File: config.mk
export PLATFORM = asap7
export DESIGN_NAME = neopixel_tx
export DESIGN_NICKNAME = d
export VERILOG_FILES = /design/src/rtl/neopixel_pkg.sv /design/src/rtl/sync_edge.sv /design/src/rtl/neopixel_tx.sv
export SDC_FILE = /design/constraint.sdc
export NUM_CORES = 2
export LEC_CHECK = 0
export BUFFER_PORTS_ARGS = -buffer_cell BUFx4_ASAP7_75t_R
export CAP_MARGIN = 20
export CORE_MARGIN = 3
export CORE_UTILIZATION = 60
export CORNER = WC
export CTS_CLUSTER_DIAMETER = 50
export DETAILED_ROUTE_END_ITERATION = 10
export PLACE_DENSITY = 0.91
export SYNTH_ARGS = -nofsm -noshare
export SYNTH_HDL_FRONTEND = slang
export SYNTH_HIERARCHICAL = 1
export SYNTH_MINIMUM_KEEP_SIZE = 0
export SYNTH_SLANG_ARGS = --single-unit
File: constraint.sdc
# times in ps, capacitances in fF
create_clock -name clk_16MHz -period 1130 [get_ports clk_16MHz]
set_clock_uncertainty 10 [all_clocks]
set_input_delay 56.5 -clock clk_16MHz [delete_from_list [all_inputs] [get_ports clk_16MHz]]
set_output_delay 56.5 -clock clk_16MHz [all_outputs]
set_load 10 [all_outputs]
File: src/rtl/neopixel_pkg.sv
// ============================================================================
// Module   : neopixel_pkg
// Purpose  : Default WS2812 timing constants and the transmitter state enum.
// Revision : 1.0 - initial release
// ============================================================================
`default_nettype none

package neopixel_pkg;

  localparam int c_T_BIT   = 20;
  localparam int c_T0H     = 6;
  localparam int c_T1H     = 13;
  localparam int c_T_LATCH = 1280;

  typedef enum logic [1:0] {
    ST_IDLE  = 2'd0,
    ST_HIGH  = 2'd1,
    ST_LOW   = 2'd2,
    ST_LATCH = 2'd3
  } state_t;

endpackage

`default_nettype wire

File: src/rtl/sync_edge.sv
// ============================================================================
// Module   : sync_edge
// Purpose  : Two-flop synchronizer followed by a rising-edge pulse generator.
// Revision : 1.0 - initial release
// ============================================================================
`default_nettype none

module sync_edge (
  input  logic clk,
  input  logic rst_n,
  input  logic i_d,
  output logic o_pulse
);

  logic       r_meta;
  logic       r_sync;
  logic       r_prev;
  logic [1:0] r_fill;

  always_ff @(posedge clk or negedge rst_n) begin
    if (!rst_n) begin
      r_meta <= 1'b0;
      r_sync <= 1'b0;
      r_prev <= 1'b0;
      r_fill <= 2'd0;
    end else begin
      r_meta <= i_d;
      r_sync <= r_meta;
      r_prev <= r_sync;
      if (r_fill != 2'd3) r_fill <= r_fill + 2'd1;
    end
  end

  // Edges are only trusted once the pipe holds real samples, so a level that
  // was already high across reset release does not look like a new edge.
  assign o_pulse = r_sync & ~r_prev & (r_fill == 2'd3);

endmodule

`default_nettype wire

File: src/rtl/neopixel_tx.sv
// ============================================================================
// Module   : neopixel_tx
// Purpose  : WS2812 single-wire frame transmitter with end-of-frame latch.
// Revision : 1.0 - initial release
// ============================================================================
`default_nettype none

module neopixel_tx
  import neopixel_pkg::*;
#(
  parameter int NUM_LEDS = 24,
  parameter int T_BIT    = c_T_BIT,
  parameter int T0H      = c_T0H,
  parameter int T1H      = c_T1H,
  parameter int T_LATCH  = c_T_LATCH
) (
  input  logic                    clk_16MHz,
  input  logic                    rst_n,
  input  logic                    start_tx,
  input  logic [24*NUM_LEDS-1:0]  data_in,
  output logic                    dout,
  output logic                    busy
);

  localparam int c_NB   = 24 * NUM_LEDS;
  localparam int c_CMAX = (T_BIT > T_LATCH) ? T_BIT : T_LATCH;
  localparam int c_CW   = $clog2(c_CMAX + 1);
  localparam int c_BW   = $clog2(c_NB + 1);

  localparam logic [c_CW-1:0] c_T0H_M1   = c_CW'(T0H - 1);
  localparam logic [c_CW-1:0] c_T1H_M1   = c_CW'(T1H - 1);
  localparam logic [c_CW-1:0] c_TBIT_M1  = c_CW'(T_BIT - 1);
  localparam logic [c_CW-1:0] c_TLAT_M1  = c_CW'(T_LATCH - 1);
  localparam logic [c_BW-1:0] c_LAST_BIT = c_BW'(c_NB - 1);

  state_t            r_state,  w_state_nx;
  logic [c_CW-1:0]   r_cyc,    w_cyc_nx;
  logic [c_BW-1:0]   r_bit,    w_bit_nx;
  logic [c_NB-1:0]   r_shreg,  w_shreg_nx;
  logic              r_dout;
  logic              r_busy;
  logic              w_start;
  logic [c_CW-1:0]   w_high_m1;

  sync_edge u_sync (
    .clk     (clk_16MHz),
    .rst_n   (rst_n),
    .i_d     (start_tx),
    .o_pulse (w_start)
  );

  assign w_high_m1 = r_shreg[c_NB-1] ? c_T1H_M1 : c_T0H_M1;

  always_comb begin
    w_state_nx = r_state;
    w_cyc_nx   = r_cyc;
    w_bit_nx   = r_bit;
    w_shreg_nx = r_shreg;
    unique case (r_state)
      ST_IDLE: begin
        if (w_start) begin
          w_shreg_nx = data_in;
          w_cyc_nx   = '0;
          w_bit_nx   = '0;
          w_state_nx = ST_HIGH;
        end
      end
      ST_HIGH: begin
        w_cyc_nx = r_cyc + 1'b1;
        if (r_cyc == w_high_m1) w_state_nx = ST_LOW;
      end
      ST_LOW: begin
        if (r_cyc == c_TBIT_M1) begin
          w_cyc_nx = '0;
          if (r_bit == c_LAST_BIT) begin
            w_state_nx = ST_LATCH;
          end else begin
            w_bit_nx   = r_bit + 1'b1;
            w_shreg_nx = {r_shreg[c_NB-2:0], 1'b0};
            w_state_nx = ST_HIGH;
          end
        end else begin
          w_cyc_nx = r_cyc + 1'b1;
        end
      end
      ST_LATCH: begin
        if (r_cyc == c_TLAT_M1) begin
          w_cyc_nx   = '0;
          w_state_nx = ST_IDLE;
        end else begin
          w_cyc_nx = r_cyc + 1'b1;
        end
      end
      default: w_state_nx = ST_IDLE;
    endcase
  end

  // dout trails the state by one register stage so it never sees an input.
  always_ff @(posedge clk_16MHz or negedge rst_n) begin
    if (!rst_n) begin
      r_state <= ST_IDLE;
      r_cyc   <= '0;
      r_bit   <= '0;
      r_shreg <= '0;
      r_dout  <= 1'b0;
      r_busy  <= 1'b0;
    end else begin
      r_state <= w_state_nx;
      r_cyc   <= w_cyc_nx;
      r_bit   <= w_bit_nx;
      r_shreg <= w_shreg_nx;
      r_dout  <= (r_state == ST_HIGH);
      r_busy  <= (w_state_nx != ST_IDLE);
    end
  end

  assign dout = r_dout;
  assign busy = r_busy;

endmodule

`default_nettype wire

==> metrics <==
run status=finished, final reports clean; total global routing track utilization=0.140; count of standard-cell rows=around 110; Clock Tree Buf Depth=3; peak ir drop on the vdd network=about 0.0019 V; hold violation total from the final report=0; CTS Sinks=slightly above 600; slowest CP cell=DFFASRHQNx1_ASAP7_75t_R; unrepaired setup endpoints after global routing=false; relative contribution of the clock network to total power=0.194; count of synthesis-stage warnings from yosys=33; xor and xnor area share after synthesis=0.00129; first-pass GRT wire length=22300 um; basic-gate share of the synthesized area counting and, or, nand and nor cells=0.332; number of buffers inserted during clock tree synthesis=36; placed inst area=about 570 um^2; setup violators final=0; clock latency on the worst-skew pair=about 140 ps; Post-Route Setup TNS=0 ps; Remaining Overflow, GRT=0; # Post-CTS Setup Buffers=0; drt initial violations=~1500; fin crit period=899 ps; fin nets=5492; count of antenna-violating nets left after detailed routing=0; largest net degree at the start of global routing=around 120; Largest delay share family, worst path=buffers and inverters; max_cap viols=0; Die ar.=between 1000 and 1500 um^2; number of I/O port buffers=580; type of element capturing the critical path=register; detailed-route vias per instance=between 8 and 9; overall power of the completed layout=a little under 2 mW; Hold Buf Count CTS=583; most frequent cell on the critical path=BUFx5_ASAP7_75t_R; cell area after layout=roughly 630 um^2; fraction of power spent switching nets=0.340; number of register bits inferred by synthesis=roughly 610; critical path data required time=around 1200 ps; iteration count of the initial detailed-routing pass=5; die width=~35 um; utilization of the core after routing=0.769; internal power=about 1.3 mW; largest family of logic cells by synthesized area=simple AND/OR/NAND/NOR gates; Cell Pwr Density=~3100 nW/um^2; layout overhead on the synthesized area=26.0%; number of filler cells placed in the layout=between 3000 and 4000; clock edge transition at the registers on the reported setup and hold paths=23 ps; Placer Congestion=just under 0.6; final clock period utilization by the worst path=0.795; clock tree from TritonCTS=done; critical path, cell by cell=INVx6 > OR5x1 > OAI21x1 > BUFx5 > BUFx5 > AND4x1 > AOI21x1; Slew HR=0.0319; Chip Height=about 35 um; sequential-to-total area share from yosys stat=0.461; number of DRC violations after detailed routing=0; Comb pwr share=0.287; placed wire-length estimate=a little over 9000 um; via count=approximately 43000; placeable core region=~820 um^2; Static Leak=6130 nW; max incr delay on CP=between 100 and 150 ps; Gate Count Post-Synth=3429; Max FO, Critical Path=99; synth top area cells=DFFASRHQNx1_ASAP7_75t_R, AOI21x1_ASAP7_75t_R, AND4x1_ASAP7_75t_R, NAND2x1_ASAP7_75t_R, OR3x1_ASAP7_75t_R; M3 WL post-DR=between 7000 and 8000 um; mean instance size in the synthesized netlist=approximately 0.15 um^2; max-slew violation total from the final report=0; signal arrival time at the worst endpoint=about 1000 ps; pin slew with the least headroom to its limit=about 310 ps; Worst Path Buf+Inv=3; critical path startpoint category=register; H-Tree Depth=2; M2 routed wirelength after detailed routing=around 3900 um; top_reg_cell synth=DFFASRHQNx1_ASAP7_75t_R; share of total power in sequential cells=0.519; fraction of final layout cells with drive strength greater than 1=0.270; top-area cell type share of the netlist area=0.461; average detailed-routed wire length per instance=2.84 um; count of unique library cells instantiated by Yosys=35; start-to-end type of the worst setup path=register to register; Boundary Pins=about 580; reported net switching power=between 0.6 and 0.7 mW; cell type contributing the most total cell area after synthesis=DFFASRHQNx1_ASAP7_75t_R; initial cell density of the core=0.610; post-synth design cell area=~500 um^2; Max Fclk=1110 MHz; post-synthesis share of cell area spent on full adders, half adders and majority gates=0; complex-gate fraction of the synthesized area=0.144; Hold/Removal Path Class=primary input to register; M4 routed wirelength=approximately 2600 um; root buffer cell=BUFx8_ASAP7_75t_R; area taken by flip-flops and latches=230 um^2; proportion of register bits with asynchronous set or reset after synthesis=1.00; final routed wirelength across all metal layers=approximately 15000 um; antenna diode instance count=0; multi-input logic area=~240 um^2; via count of the first global-routing pass=slightly below 40000
-- placed cells by master (no fill, tap or decap), types with 2 or more instances in the layout --
cell,synthesis,layout
AOI21x1_ASAP7_75t_R,574,574
INVx1_ASAP7_75t_R,22,22
AND2x2_ASAP7_75t_R,7,7
BUFx24_ASAP7_75t_R,0,2
AO32x1_ASAP7_75t_R,2,2
BUFx8_ASAP7_75t_R,0,12
BUFx6f_ASAP7_75t_R,0,14
XNOR2x2_ASAP7_75t_R,2,2
OA211x2_ASAP7_75t_R,6,6
BUFx5_ASAP7_75t_R,0,23
AO211x2_ASAP7_75t_R,2,2
OR2x2_ASAP7_75t_R,3,3
BUFx3_ASAP7_75t_R,54,15
INVx6_ASAP7_75t_R,0,2
BUFx16f_ASAP7_75t_R,0,32
BUFx10_ASAP7_75t_R,0,5
AND4x1_ASAP7_75t_R,577,577
OR4x1_ASAP7_75t_R,7,7
BUFx2_ASAP7_75t_R,332,601
AO21x1_ASAP7_75t_R,11,11
INVx8_ASAP7_75t_R,0,2
NAND2x2_ASAP7_75t_R,1,2
OAI21x1_ASAP7_75t_R,7,7
TIEHIx1_ASAP7_75t_R,2,606
XOR2x2_ASAP7_75t_R,2,2
DFFASRHQNx1_ASAP7_75t_R,606,606
BUFx4_ASAP7_75t_R,0,579
NAND2x1_ASAP7_75t_R,586,585
AO31x2_ASAP7_75t_R,2,2
NOR2x1_ASAP7_75t_R,7,7
OR3x1_ASAP7_75t_R,578,578
OA21x2_ASAP7_75t_R,7,7
INVx3_ASAP7_75t_R,1,5
OR5x1_ASAP7_75t_R,5,5
AND3x1_ASAP7_75t_R,15,15
-- synthesized netlist by cell type, types with 5 or more instances --
| cell | instances |
|---|---|
| INVx1_ASAP7_75t_R | 22 |
| OAI21x1_ASAP7_75t_R | 7 |
| BUFx2_ASAP7_75t_R | 332 |
| DFFASRHQNx1_ASAP7_75t_R | 606 |
| AOI21x1_ASAP7_75t_R | 574 |
| NOR2x1_ASAP7_75t_R | 7 |
| NAND2x1_ASAP7_75t_R | 586 |
| OR3x1_ASAP7_75t_R | 578 |
| AND4x1_ASAP7_75t_R | 577 |
| OR5x1_ASAP7_75t_R | 5 |
| OA21x2_ASAP7_75t_R | 7 |
| AO21x1_ASAP7_75t_R | 11 |
| OA211x2_ASAP7_75t_R | 6 |
| BUFx3_ASAP7_75t_R | 54 |
| AND2x2_ASAP7_75t_R | 7 |
| OR4x1_ASAP7_75t_R | 7 |
| AND3x1_ASAP7_75t_R | 15 |
-- per-layer routing --
metal	share of wire	track usage	up-vias
M1	-	-	14700
M2	0.26	0.295	22400
M3	0.48	0.274	5219
M4	0.18	0.0554	669
M5	0.078	0.0648	8
M6	0.00027	0	0
M7	0	0.0000911	-
-- cells by family after synthesis --
family	Yosys count
AO/OA/AOI/OAI	614
other	2
flip-flops	606
buffers and inverters	413
XOR/XNOR	4
AND/OR/NAND/NOR	1790
-- tightest hold or removal path: cells and delay by family --
kind / cells / cell delay [ps]
AND/OR/NAND/NOR: 2 / 50
buffers and inverters: 1 / 28
AO/OA/AOI/OAI: 1 / 14
-- layout make-up --
| cell class | instances | share of cell area |
|---|---|---|
| Tie cell | 606 | 0.0422 |
| Clock inverter | 9 | 0.00181 |
| Sequential cell | 606 | 0.366 |
| Tap cell | 263 | 0.0122 |
| Multi-Input combinational cell | 2408 | 0.379 |
| Timing Repair Buffer | 1230 | 0.175 |
| Clock buffer | 54 | 0.0217 |
| Inverter | 25 | 0.00193 |
-- state kept, by name, indices dropped and copies added, names as in the netlist, 2 cells and up --
signal and flops:
r_bit 10, u_sync/r_fill 2, r_state 2, r_shreg 576, r_cyc 11
-- path summary, 6_finish.rpt --
| path | startpoint | slack (ps) | end | cells past startpoint |
|---|---|---|---|---|
| max | r_state[0] | 231 | r_shreg[221] | 7 |
| min | data_in[570] | 10 | r_shreg[570] | 4 |
| max reg2reg | r_state[0] | 231 | r_shreg[221] | 7 |
| min reg2reg | u_sync/r_meta | 62 | u_sync/r_sync | 1 |
| max in group asynchronous | rst_n | 834 | r_shreg[47] | 6 |
| min in group asynchronous | rst_n | 18 | r_shreg[490] | 5 |
-- power by group through the flow --
| stage | registers (mW) | logic, mW | clock network [mW] |
|---|---|---|---|
| after global placement | 1.01 | 0.501 | 0 |
| after detailed placement | 1.01 | 0.512 | 0 |
| after CTS | 1.01 | 0.542 | 0.377 |
| after global routing | 1.03 | 0.583 | 0.393 |
| after floorplan | 0.988 | 0.427 | 0 |
| final | 1.02 | 0.562 | 0.381 |
-- through the flow --
step / setup slack, ps / hold slack, ps / cells
floorplan: 607 / 18.3 / 4033
detailed placement: 285 / 64.6 / 4552
CTS: 276 / 0.344 / 5198
global route: 230 / 2.53 / 5201
finish: 231 / 9.78 / 5201
global placement: 301 / 64.2 / 4552
Note: power is estimated with default switching activity, not from simulation.
